### src/rtl/div_pkg.sv
// Shared definitions for the iterative restoring divider.
package div_pkg;

    // Control states of the divider.
    typedef enum logic [1:0] {
        IDLE = 2'd0,
        RUN  = 2'd1,
        DONE = 2'd2
    } state_t;

    localparam int DIV_WIDTH_DEFAULT = 4;

endpackage : div_pkg

### src/rtl/trial_sub.sv
// Trial subtractor: diff = a - b formed as a + ~b + 1.
// The top bit of the difference serves as the borrow (negative result).
module trial_sub #(
    parameter int N = 5
) (
    input  logic [N-1:0] a,
    input  logic [N-1:0] b,
    output logic [N-1:0] diff,
    output logic         borrow
);

    assign diff   = a + ~b + N'(1);
    assign borrow = diff[N-1];

endmodule : trial_sub

### src/rtl/seq_divider.sv
// Iterative unsigned restoring divider, one trial subtraction per clock.
//
// Handshake: start is sampled on a rising edge only while busy=0 (IDLE or
// DONE); a sampled start latches dividend/divisor. busy is high exactly
// while steps run, done pulses for one cycle when results are valid, and
// quotient/remainder/div_by_zero hold until the next result is produced.
module seq_divider
    import div_pkg::*;
#(
    parameter int WIDTH = DIV_WIDTH_DEFAULT
) (
    input  logic             clk,
    input  logic             rst_n,
    input  logic             start,
    input  logic [WIDTH-1:0] dividend,
    input  logic [WIDTH-1:0] divisor,
    output logic [WIDTH-1:0] quotient,
    output logic [WIDTH-1:0] remainder,
    output logic             busy,
    output logic             done,
    output logic             div_by_zero,
    output state_t           state_dbg
);

    localparam int CW = (WIDTH > 2) ? $clog2(WIDTH) : 1;

    state_t           r_state;
    state_t           w_state_next;
    logic [CW-1:0]    r_cnt;
    logic [WIDTH-1:0] r_q;
    logic [WIDTH:0]   r_r;
    logic [WIDTH-1:0] r_d;
    logic [WIDTH-1:0] r_quotient;
    logic [WIDTH-1:0] r_remainder;
    logic             r_dbz;

    logic             w_accept;
    logic             w_last;
    logic [2*WIDTH:0] w_rq_shift;
    logic [WIDTH:0]   w_r_shift;
    logic [WIDTH-1:0] w_q_shift;
    logic [WIDTH:0]   w_diff;
    logic             w_borrow;
    logic [WIDTH:0]   w_r_next;
    logic [WIDTH-1:0] w_q_next;

    assign w_accept = start && (r_state != RUN);
    assign w_last   = (r_cnt == CW'(WIDTH - 1));

    // {R,Q} shifted left by one; the bit leaving R's top is always zero.
    assign w_rq_shift = {r_r, r_q} << 1;
    assign w_r_shift  = w_rq_shift[2*WIDTH:WIDTH];
    assign w_q_shift  = w_rq_shift[WIDTH-1:0];

    trial_sub #(.N(WIDTH + 1)) u_trial_sub (
        .a      (w_r_shift),
        .b      ({1'b0, r_d}),
        .diff   (w_diff),
        .borrow (w_borrow)
    );

    // Restore R on borrow; otherwise keep the difference and set the quotient bit.
    assign w_r_next = w_borrow ? w_r_shift : w_diff;
    assign w_q_next = {w_q_shift[WIDTH-1:1], ~w_borrow};

    // State register.
    always_ff @(posedge clk or negedge rst_n) begin
        if (!rst_n) begin
            r_state <= IDLE;
        end else begin
            r_state <= w_state_next;
        end
    end

    // Next-state logic.
    always_comb begin
        w_state_next = r_state;
        case (r_state)
            IDLE: begin
                if (start) begin
                    w_state_next = (divisor == '0) ? DONE : RUN;
                end
            end
            RUN: begin
                if (w_last) begin
                    w_state_next = DONE;
                end
            end
            DONE: begin
                if (start) begin
                    w_state_next = (divisor == '0) ? DONE : RUN;
                end else begin
                    w_state_next = IDLE;
                end
            end
            default: begin
                w_state_next = IDLE;
            end
        endcase
    end

    // Datapath: operand capture, one restoring step per RUN cycle, result registers.
    always_ff @(posedge clk or negedge rst_n) begin
        if (!rst_n) begin
            r_q         <= '0;
            r_r         <= '0;
            r_d         <= '0;
            r_cnt       <= '0;
            r_quotient  <= '0;
            r_remainder <= '0;
            r_dbz       <= 1'b0;
        end else if (w_accept) begin
            r_q   <= dividend;
            r_r   <= '0;
            r_d   <= divisor;
            r_cnt <= '0;
            if (divisor == '0) begin
                r_quotient  <= '1;
                r_remainder <= dividend;
                r_dbz       <= 1'b1;
            end
        end else if (r_state == RUN) begin
            r_q   <= w_q_next;
            r_r   <= w_r_next;
            r_cnt <= r_cnt + CW'(1);
            if (w_last) begin
                r_quotient  <= w_q_next;
                r_remainder <= w_r_next[WIDTH-1:0];
                r_dbz       <= 1'b0;
            end
        end
    end

    assign quotient    = r_quotient;
    assign remainder   = r_remainder;
    assign div_by_zero = r_dbz;
    assign busy        = (r_state == RUN);
    assign done        = (r_state == DONE);
    assign state_dbg   = r_state;

endmodule : seq_divider

### config.mk
export PLATFORM = ihp-sg13g2
export DESIGN_NAME = seq_divider
export DESIGN_NICKNAME = d
export VERILOG_FILES = /design/src/rtl/div_pkg.sv /design/src/rtl/trial_sub.sv /design/src/rtl/seq_divider.sv
export SDC_FILE = /design/constraint.sdc
export NUM_CORES = 1
export LEC_CHECK = 0
export CORE_ASPECT_RATIO = 0.9
export CORE_MARGIN = 20
export CORE_UTILIZATION = 55
export DETAILED_ROUTE_END_ITERATION = 6
export DONT_BUFFER_PORTS = 1
export PLACE_DENSITY = 0.73
export SYNTH_ARGS = -nofsm -noshare
export SYNTH_HDL_FRONTEND = slang
export SYNTH_HIERARCHICAL = 1
export SYNTH_SLANG_ARGS = --single-unit
### constraint.sdc
create_clock -name clk -period 1.55 [get_ports clk]
set_input_delay 0.155 -clock clk [delete_from_list [all_inputs] [get_ports clk]]
set_output_delay 0.155 -clock clk [all_outputs]
set_load 0.02 [all_outputs]
Word level (Yosys, flattened, before mapping)
Cells that the tools add are included.
{"block": "op_classes", "muxes": 24, "bitwise": 2, "eq_ne": 7, "n_reduce_logical": 7, "addsub": 3}
{"operator": "two-way mux 4 bit", "n": 13}
{"operator": "two-way mux 2 bit", "n": 6}
{"operator": "!= test 2 x 1 -> 1 bit, second input constant", "n": 3}
{"operator": "one-hot mux 2 bit (3 select lines)", "n": 1}
{"operator": "adder 5 x 1 -> 5 bit, second input constant", "n": 1}
{"operator": "adder 5 bit", "n": 1}
{"operator": "NOT 4 -> 5 bit", "n": 1}
{"operator": "equality test 2 bit, second input constant", "n": 2}
{"operator": "zero test 4 bit", "n": 1}
{"operator": "two-way mux 1 bit", "n": 4}
{"operator": "nonzero test 2 bit", "n": 2}
{"operator": "AND reduction 3 bit", "n": 1}
{"operator": "adder 2 x 1 -> 2 bit, second input constant", "n": 1}
{"operator": "equality test 2 x 1 -> 1 bit, second input constant", "n": 1}
{"operator": "zero test 2 bit", "n": 1}
{"operator": "!= test 2 bit, second input constant", "n": 1}
{"operator": "AND reduction 2 bit", "n": 1}
{"operator": "logical AND 1 bit", "n": 1}
{"operator": "NOT 1 bit", "n": 1}
{"block": "totals", "register_bits": 25, "out_inout_bits": 13, "elab_cells": 51, "in_bits": 11}

Depth between registers and ports, before layout
Gate-level depths: netlist (run 1).
{"block": "logic_depth", "depth_word": 7, "mapped_depth": 9, "depth_no_buf": 8}

By module
The synthesis (run 1) kept the hierarchy.
{"mod": "seq_divider", "area_each_um2": 2100.8, "cells_per_inst": 114, "instances": 1, "seq_area_each_um2": 1224.7}
{"mod": "trial_sub", "area_each_um2": 295.7, "cells_per_inst": 28, "instances": 1, "seq_area_each_um2": 0.0}

Worst setup path before layout (run 1)
Ideal clock, no wire load.
{"block": "synth_path", "kind": "register to register", "startpoint": "register r_q[3]", "endpoint": "register r_remainder[2] (netlist: remainder[2])", "synth_period_minus_slack_ns": 1.289, "path_buffers": 1, "arrival_time_ns": 1.163, "path_slack_ns": 0.261, "setup_time_ns": 0.126, "stages_incl_launch_ff": 10, "required_time_ns": 1.424, "path_cell_list": "dfrbpq_1 nand2b_2 a22oi_1 nand4_1 a21oi_1 xnor2_1 buf_1 nor2b_1 a21oi_1 a22oi_1"}
{"block": "synth_between", "elab_chain_len": 6}
{"item": "start, declared", "line": "seq_divider.sv:30", "rtl": "logic [WIDTH-1:0] r_q;"}
{"item": "start signal, assigned", "line": "seq_divider.sv:113", "rtl": "r_q <= dividend;"}
{"item": "start signal, assigned", "line": "seq_divider.sv:123", "rtl": "r_q <= w_q_next;"}
{"item": "adder 5 bit", "line": "trial_sub.sv:12", "rtl": "assign diff = a + ~b + N'(1);"}
{"item": "adder 5 x 1 -> 5 bit", "line": "trial_sub.sv:12"}
{"item": "net w_borrow", "line": "seq_divider.sv:43", "rtl": "logic w_borrow;"}
{"item": "two-way mux 4 bit", "line": "seq_divider.sv:63", "rtl": "assign w_r_next = w_borrow ? w_r_shift : w_diff;"}
{"item": "two-way mux 4 bit", "line": "seq_divider.sv:126", "rtl": "if (w_last) begin"}
{"item": "two-way mux 4 bit", "line": "seq_divider.sv:122", "rtl": "end else if (r_state == RUN) begin"}
{"item": "two-way mux 4 bit", "line": "seq_divider.sv:112", "rtl": "end else if (w_accept) begin"}
{"item": "end signal, assigned", "line": "seq_divider.sv:119", "rtl": "r_remainder <= dividend;"}
{"item": "end signal, assigned", "line": "seq_divider.sv:128", "rtl": "r_remainder <= w_r_next[WIDTH-1:0];"}
{"item": "end, declared", "line": "seq_divider.sv:34", "rtl": "logic [WIDTH-1:0] r_remainder;"}
The timed path passes the listed nets, and every way through them passes these cells. The select of a mux whose other input is x is not followed.
A chain may end at the register's enable or synchronous reset.

Worst setup path after layout (run 1)
{"block": "layout_path", "startpoint": "register r_q[3]", "endpoint": "register r_remainder[0] (netlist: remainder[0])"}
Same word-level chain as after synthesis.

==> results of run 1 <==
## critical path, stage by stage (launching register included)
cell and delay, ns:
dfrbpq_1 0.24, nand2b_2 0.17, a22oi_1 0.10, nand4_1 0.17
a21oi_1 0.13, xnor2_1 0.13, buf_2 0.14, nor2b_1 0.05
a21oi_1 0.11, a22oi_1 0.08
## sequential cells by signal, summed over array words and instances (netlist names)
register	cells
r_d	4
r_r	4
r_q	4
quotient	4
state_dbg	2
r_cnt	2
remainder	4
div_by_zero	1
## layout make-up
| class | count | area [µm²] | area share (%) |
|---|---|---|---|
| inverter | 7 | 38.1 | 1.57 |
| sequential | 25 | 1220 | 50.5 |
| tie | 1 | 7.26 | 0.299 |
| clock buffer | 5 | 45.4 | 1.87 |
| multi-input combinational | 101 | 1030 | 42.3 |
| timing repair buffer | 9 | 67.1 | 2.77 |
| clock inverter | 3 | 16.3 | 0.673 |
## worst max-delay path by stage
stage                     startpoint  depth (start not counted)  slack [ns]            to
after global placement        r_q[3]                          9        0.16  remainder[1]
after floorplan               r_q[3]                          9        0.28  remainder[2]
final                         r_q[3]                          9        0.10  remainder[0]
after detailed placement      r_q[3]                          9        0.10  remainder[1]
after CTS                     r_q[3]                          9        0.09  remainder[2]
after global routing          r_q[3]                          9       0.008  remainder[1]
## layer usage
layer	part of all wire [%]	wire, µm
Metal2	52	2030
Metal3	47	1850
Metal4	0.61	24
Metal5	0	0
## repair_timing
action                                  CTS  global route
setup buffers                             0             2
hold buffers                              0             0
endpoints found under the setup margin    0             8
## metrics by stage
stage	area, µm²	setup slack (ns)	cells
CTS	2410	0.0881	149
finish	2430	0.100	151
global placement	2350	0.160	141
detailed placement	2350	0.105	141
global route	2430	0.00775	151
floorplan	2390	0.276	141
==> impl_metrics.env, run 1 <==
export IMPL_status="completed"
export IMPL_skew_ns=0.00327
export IMPL_layout_drive_gt1_share_pct=7.95
export IMPL_hold_path_class="input port to async pin"
export IMPL_cts_root_buf="buf_2"
export IMPL_r2r_start="r_q[3]"
export IMPL_slew_violations=0
export IMPL_hpwl_um=2970
export IMPL_grt_pass1_vias=981
export IMPL_endpoint_kind="register"
export IMPL_gp_congestion=0.513
export IMPL_cp_data_arrival_time_ns=1.53
export IMPL_cts_tree="done"
export IMPL_hold_ws_ns=0.0399
export IMPL_ant_nets=0
export IMPL_ff2ff_path_depth=9
export IMPL_setup_tns_ns=0
export IMPL_netlist_instances=141
export IMPL_grt_pass1_wl_um=6060
export IMPL_clkTransAtPathRegs_ns=0.07
export IMPL_port_buffers=0
export IMPL_final_min_clock_period_ns=1.45
export IMPL_grt_max_degree=26
export IMPL_dr_total_vias=971
export IMPL_fmax_mhz=690
export IMPL_post_drt_via_cell_ratio=6.43
export IMPL_drv_fanout=0
export IMPL_metal2_usage_pct=11.2
export IMPL_cts_buffers=5
export IMPL_cp_required_ns=1.63
export IMPL_clk_latency_ns=0.21
export IMPL_area_delta_synth_final_pct=1.52
export IMPL_fin_nets=161
export IMPL_cts_path_max_buffers=2
export IMPL_rows=15
export IMPL_overflow=0
export IMPL_num_fill_cells=205
export IMPL_hold_viol=0
export IMPL_worst_pin_slew_ns=0.331
export IMPL_ys_warn_count=4
export IMPL_setup_violations=0
export IMPL_grt_util_metal3_pct=8.60
export IMPL_routed_wl_um=3900
export IMPL_cp_start_kind="register"
export IMPL_r2r_slack_ns=0.10
export IMPL_floorplan_initialDensity_pct=61.0
export IMPL_synth_avg_cell_area_um2=16.9
export IMPL_crit_type="register to register"
export IMPL_core_um2=3920
export IMPL_fin_util_pct=61.9
export IMPL_top_usage_layer="Metal2"
export IMPL_drv_cap=0
export IMPL_mostFrequentLayoutCells="dfrbpq_1, nand2_1, o21ai_1, a21oi_1"
export IMPL_critPathMaxFanout=7
export IMPL_wl_per_cell_um=25.8
export IMPL_die_w_um=109
export IMPL_cts_htree_levels=2
export IMPL_pin_count=24
export IMPL_grt_usage_pct=4.88
export IMPL_dieArea_um2=11200
export IMPL_taps=0
export IMPL_reg2reg_to="remainder[0]"
export IMPL_clock_sinks=25
export IMPL_final_common_cell="dfrbpq_1"
export IMPL_grt_setup_unrepaired="false"
export IMPL_diodes=0
export IMPL_dieHeight_um=103
export IMPL_synthesis_nets=152
export IMPL_antenna_found_initial=0
export IMPL_first_iter_violations=51
export IMPL_cts_resized=0
export IMPL_drcViolationCount=0
export IMPL_slew_headroom_pct=86.8
export IMPL_syn_area_um2=2390
export IMPL_finalCritPeriodShare_pct=93.5
export IMPL_dr_pass1_iters=4
export IMPL_grtUsagemetal4_pct=0
Power of run 1 is not shown: default switching activity piles up to over one toggle a cycle in this logic, so the estimate is an artifact.
==> run 2, diff against run 1 <==
--- a/config.mk
+++ b/config.mk
@@ -13,5 +13,4 @@
 export PLACE_DENSITY = 0.73
 export SYNTH_ARGS = -nofsm -noshare
 export SYNTH_HDL_FRONTEND = slang
-export SYNTH_HIERARCHICAL = 1
 export SYNTH_SLANG_ARGS = --single-unit
==> constraint.sdc (replaced) <==
create_clock -name clk -period 1.5 [get_ports clk]
set_input_delay 0.15 -clock clk [delete_from_list [all_inputs] [get_ports clk]]
set_output_delay 0.15 -clock clk [all_outputs]
set_load 0.02 [all_outputs]
==> run 2 against run 1 <==
  * Die area rose by 6.4%
  * Via count is 34% higher
  * Synthesized cell count is 26% higher
  * Sequential cell count stayed put
  * First-iteration DRC count is 120% higher
  * Area after synthesis up 10%
  * Global-route usage is 1.3 points higher
  * Clock-buffer cell count did not move
  * Sequential share of layout area is 7.1 points lower
  * Clock skew rose by 0.0020 ns
  * Design area grew 16%
  * Critical path depth stayed put
  * Critical path type unchanged
  * Critical endpoint unchanged
==> impl_metrics.env, run 2 <==
export IMPL_worst_pin_slew_ns=0.298
export IMPL_skew_ns=0.00525
export IMPL_status="completed"
export IMPL_ys_seq_area_share_pct=46.4
export IMPL_final_min_clock_period_ns=1.42
export IMPL_floorplan_initialDensity_pct=60.2
export IMPL_cts_root_buf="buf_4"
export IMPL_setup_violations=0
export IMPL_grt_max_degree=26
export IMPL_clk_latency_ns=0.20
export IMPL_cp_slowest_cell="and4_1"
export IMPL_hold_buffers=0
export IMPL_cts_path_max_buffers=2
export IMPL_regArea_um2=1230
export IMPL_final_common_cell="nand2_1"
export IMPL_crit_type="register to register"
export IMPL_synth_avg_cell_area_um2=14.8
export IMPL_synth_top_area_cell="dfrbpq_1"
export IMPL_diodes=0
export IMPL_crit_chain="nor2b_2 > o21ai_1 > buf_1 > a22oi_1 > buf_1 > buf_1 > and4_1 > or4_1 > nand4_1"
export IMPL_drv_cap=0
export IMPL_critPathMaxFanout=6
export IMPL_dieArea_um2=11900
export IMPL_cp_start_kind="register"
export IMPL_cp_data_arrival_time_ns=1.50
export IMPL_hold_ws_ns=0.0447
export IMPL_multi_input_area_um2=1250
export IMPL_clock_sinks=25
export IMPL_synth_area_leaders="dfrbpq_1, o21ai_1, nand2_1"
export IMPL_syn_area_um2=2640
export IMPL_finalCritPeriodShare_pct=94.8
export IMPL_overflow=0
export IMPL_setup_tns_ns=0
export IMPL_dieHeight_um=106
export IMPL_rows=16
export IMPL_drcViolationCount=0
export IMPL_layout_drive_gt1_share_pct=5.53
export IMPL_synth_commonest_cells="dfrbpq_1, nand2_1, o21ai_1"
export IMPL_routed_wl_um=4760
export IMPL_crit_top_cell="buf_1"
export IMPL_pwr_density_cell_nw_per_um2=1020
export IMPL_taps=0
export IMPL_dr_pass1_iters=4
export IMPL_port_buffers=0
export IMPL_cts_buffers=5
export IMPL_fin_nets=209
export IMPL_grt_pass1_wl_um=8060
export IMPL_clkTransAtPathRegs_ns=0.05
export IMPL_endpoint_kind="register"
export IMPL_num_fill_cells=208
export IMPL_synth_ff_type="dfrbpq_1"
export IMPL_cts_tree="done"
export IMPL_ys_warn_count=1
export IMPL_ant_nets=0
export IMPL_hold_viol=0
export IMPL_antenna_found_initial=0
export IMPL_slew_headroom_pct=88.1
export IMPL_worst_ir_drop_vdd_uv=20500
export IMPL_post_drt_via_cell_ratio=6.54
export IMPL_netlist_instances=178
export IMPL_pin_count=24
export IMPL_wl_per_cell_um=23.9
export IMPL_p_leak_nw=114
export IMPL_first_iter_violations=111
export IMPL_ys_ff_latch=25
export IMPL_area_delta_synth_final_pct=7.08
export IMPL_synth_top_area_share_pct=46.4
export IMPL_mostFrequentLayoutCells="nand2_1, o21ai_1, dfrbpq_1, buf_1, inv_1"
export IMPL_slowest_delay_ns=0.20
export IMPL_cts_htree_levels=2
export IMPL_fmax_mhz=704
export IMPL_die_w_um=113
export IMPL_core_um2=4380
export IMPL_ys_types=27
export IMPL_slew_violations=0
export IMPL_drv_fanout=0
export IMPL_hold_path_class="input port to async pin"
export IMPL_gp_congestion=0.503
export IMPL_cp_required_ns=1.58
export IMPL_dr_total_vias=1302
export IMPL_grt_usage_pct=6.15
export IMPL_grt_pass1_vias=1311
export IMPL_hpwl_um=3650
export IMPL_power_total_mw=2.87
export IMPL_synthesis_nets=189
==> run 2: repair_timing <==
action / in CTS / in global routing
setup endpoints to repair: 0 / 6
gates resized for setup: 0 / 3
setup buffers: 0 / 8
==> run 2: worst paths after layout <==
kind / cells after the start / startpoint / endpoint / slack (ns)
hold reg to reg: 1 / r_cnt[1] / r_cnt[1] / 0.31
min in group clk: 2 / divisor[3] / r_d[3] / 0.06
hold / removal: 0 / rst_n / state_dbg[0] / 0.04
setup reg to reg: 9 / r_d[0] / remainder[0] / 0.08
max in group asynchronous: 0 / rst_n / r_r[2] / 1.42
setup / recovery: 9 / r_d[0] / remainder[0] / 0.08
==> run 2: power breakdown <==
group          total [mW]  switching, mW  internal, mW
registers            1.55          0.233          1.32
logic                1.04          0.611         0.434
clock network       0.277          0.147         0.129
==> run 2: critical path, delay by kind of cell, from the launching register on <==
kind | cells | cell delay [ns]
and+or+nand+nor | 4 | 0.55
AOI/OAI and AO/OA | 2 | 0.26
buffers and inverters | 3 | 0.31
DFF | 1 | 0.18
==> run 2: area by class of cell <==
class	instances	area share (%)
inverters	17	3.53
repair buffers	22	5.78
clock inverters	3	0.578
clock buffers	5	2.57
multi-input cells	127	44.1
flip-flops and latches	25	43.4
==> run 2: logic make-up (layout without fill, tap and decap cells) <==
| kind of cell | Yosys count | after routing | synth area share, % |
|---|---|---|---|
| buf+inv | 26 | 47 | 6.33 |
| flops | 25 | 25 | 46.4 |
| simple gates | 76 | 76 | 26.4 |
| compound gates | 46 | 46 | 17.8 |
| xor+xnor | 3 | 3 | 1.65 |
| mux | 2 | 2 | 1.38 |
==> run 2: metal layers <==
layer	vias up	global-route usage, %	routed length (µm)
Metal3	25	10.1	2320
Metal2	588	15.1	2320
Metal5	-	0	0
Metal4	0	0	111
Metal1	689	-	-
==> run 2: stage by stage <==
stage          instance area (µm²)  std cells  util, %  worst slack (ns)
6_report                      2830        199     64.4            0.0786
5_1_grt                       2830        199     64.4           -0.0308
4_1_cts                       2760        191     63.0            0.0860
3_5_place_dp                  2670        183     60.9            0.0968
3_3_place_gp                  2670        183     60.9             0.155
2_1_floorplan                 2640        178        -             0.162
Note: power is estimated with default switching activity, not from simulation.
==> run 3, diff against run 2 <==
--- a/config.mk
+++ b/config.mk
@@ -5,12 +5,12 @@
 export SDC_FILE = /design/constraint.sdc
 export NUM_CORES = 1
 export LEC_CHECK = 0
-export CORE_ASPECT_RATIO = 0.9
 export CORE_MARGIN = 20
-export CORE_UTILIZATION = 55
+export CORE_UTILIZATION = 62
 export DETAILED_ROUTE_END_ITERATION = 6
 export DONT_BUFFER_PORTS = 1
-export PLACE_DENSITY = 0.73
+export HOLD_SLACK_MARGIN = 0.05
+export PLACE_DENSITY_LB_ADDON = 0.25
 export SYNTH_ARGS = -nofsm -noshare
 export SYNTH_HDL_FRONTEND = slang
 export SYNTH_SLANG_ARGS = --single-unit
==> run 3 against run 2 <==
  * Cell count rose by 2.0%
  * Fmax shrank 1.3%
  * Clock-buffer cell count unchanged
  * Combinational power hardly changed
  * Register-to-register slack lost 0.02 ns
  * Routed wire length grew 8.1%
  * Clock skew up 0.0054 ns
  * Clock power fell by 19%
  * Global-route usage up 0.30 points
  * Total power decreased by 2.0%
  * Die area decreased by 7.3%
  * Sequential cell count stayed put
==> impl_metrics.env, run 3 (synthesis gave the netlist of run 2 again) <==
export IMPL_status="completed"
export IMPL_cts_tree="done"
export IMPL_grt_pass1_wl_um=7780
export IMPL_cts_path_max_buffers=2
export IMPL_port_buffers=0
export IMPL_endpoint_kind="register"
export IMPL_crit_buf_inv=1
export IMPL_dr_pass1_iters=4
export IMPL_dieHeight_um=105
export IMPL_area_delta_synth_final_pct=8.94
export IMPL_num_fill_cells=168
export IMPL_crit_chain="nor2b_2 > o21ai_1 > a221oi_1 > buf_2 > and4_1 > or4_1 > nand4_1"
export IMPL_grt_max_degree=26
export IMPL_gp_congestion=0.509
export IMPL_drv_cap=0
export IMPL_hold_path_class="input port to register"
export IMPL_p_leak_nw=83.2
export IMPL_worst_ir_drop_vdd_uv=9720
export IMPL_routed_wl_um=5140
export IMPL_fin_nets=213
export IMPL_slowest_delay_ns=0.24
export IMPL_wl_metal4_um=397
export IMPL_floorplan_initialDensity_pct=67.3
export IMPL_clkTransAtPathRegs_ns=0.08
export IMPL_worst_path_stages=7
export IMPL_cp_start_kind="register"
export IMPL_cts_root_buf="buf_2"
export IMPL_diodes=0
export IMPL_layout_drive_gt1_share_pct=4.93
export IMPL_wl_metal2_um=2600
export IMPL_cp_startpoint="r_d[0]"
export IMPL_slew_headroom_pct=88.7
export IMPL_hold_depth=2
export IMPL_clk_latency_ns=0.21
export IMPL_r2r_start="r_d[0]"
export IMPL_mostFrequentLayoutCells="nand2_1, dfrbpq_1, o21ai_1, inv_1, buf_1"
export IMPL_overflow=0
export IMPL_regArea_um2=1220
export IMPL_skew_ns=0.0106
export IMPL_pin_count=24
export IMPL_cp_slowest_cell="dfrbpq_1"
export IMPL_final_cells=203
export IMPL_first_iter_violations=90
export IMPL_post_drt_via_cell_ratio=6.74
export IMPL_multi_input_area_um2=1250
export IMPL_dieArea_um2=11100
export IMPL_hold_start="start"
export IMPL_crit_type="register to register"
export IMPL_ant_nets=0
export IMPL_slew_violations=0
export IMPL_fmax_mhz=695
export IMPL_setup_violations=0
export IMPL_dr_total_vias=1369
export IMPL_cts_buffers=5
export IMPL_worst_pin_slew_ns=0.284
export IMPL_taps=0
export IMPL_cp_required_ns=1.59
export IMPL_cts_htree_levels=2
export IMPL_setup_tns_ns=0
export IMPL_placed_cells=181
export IMPL_wl_per_cell_um=25.3
export IMPL_hold_viol=0
export IMPL_finalCritPeriodShare_pct=96.0
export IMPL_drv_fanout=0
export IMPL_wl_metal3_um=2110
export IMPL_pwr_density_cell_nw_per_um2=980
export IMPL_critPathMaxFanout=6
export IMPL_crit_family="simple AND/OR/NAND/NOR gates"
export IMPL_antenna_found_initial=0
export IMPL_ff2ff_path_depth=7
export IMPL_cp_data_arrival_time_ns=1.53
export IMPL_hpwl_um=3660
export IMPL_die_w_um=105
export IMPL_grt_pass1_vias=1249
export IMPL_clock_sinks=25
export IMPL_grt_usage_pct=6.45
export IMPL_rows=16
export IMPL_final_min_clock_period_ns=1.44
export IMPL_drcViolationCount=0
export IMPL_core_um2=3920
export IMPL_hold_ws_ns=0.0767
==> run 3: cell count changes in the layout (fill, tap and decap cells not counted), sizes merged <==
cell,before,now
buf,27,26
dlygate4sd3,0,5
==> run 3: power by group <==
part	total [mW]	internal (mW)	switching [mW]
Combinational	1.05	0.417	0.630
Clock	0.224	0.0734	0.150
Sequential	1.55	1.31	0.239
Total	2.82	1.80	1.02
==> run 3: final cells by class <==
| class | instances | share of cell area [%] |
|---|---|---|
| multi-input combinational | 127 | 43.6 |
| sequential | 25 | 42.6 |
| timing repair buffer | 26 | 8.27 |
| inverter | 17 | 3.41 |
| clock buffer | 5 | 1.58 |
| clock inverter | 3 | 0.568 |
==> run 3: repair_timing <==
item	in CTS	in global routing
setup buffers	0	5
hold buffers	3	2
hold endpoints to repair	27	2
setup endpoints to repair	0	6
gates resized for setup	0	2
==> run 3: per-layer routing <==
layer / vias up / global-route usage, % / part of all wire [%]
Metal5: - / 0 / 0.58
Metal4: 4 / 0.313 / 7.7
Metal3: 69 / 9.33 / 41
Metal2: 602 / 17.3 / 51
Metal1: 694 / - / -
==> run 3: path summary, 6_finish.rpt <==
path / to / slack (ns)
max in group asynchronous: r_q[0] / 0.38
min reg2reg: r_cnt[1] / 0.31
min: state_dbg[0] / 0.08
max reg2reg: remainder[0] / 0.06
max: remainder[0] / 0.06
min in group asynchronous: r_d[3] / 0.60
==> run 3: worst register-to-register path, stage delays in order (launching register included) <==
cell,delay [ns]
dfrbpq_1,0.24
nor2b_2,0.19
o21ai_1,0.13
a221oi_1,0.19
buf_2,0.15
and4_1,0.21
or4_1,0.11
nand4_1,0.09
==> run 3: per-stage QoR <==
step,power (mW),util (%),area (µm²),setup WS [ns]
3_3_place_gp,2.48,67.8,2660,0.161
6_report,2.82,73.3,2870,0.0601
3_5_place_dp,2.53,67.8,2660,0.0769
5_1_grt,3.00,73.3,2870,-0.0266
2_1_floorplan,2.29,-,2640,0.162
4_1_cts,2.75,70.6,2770,0.0489
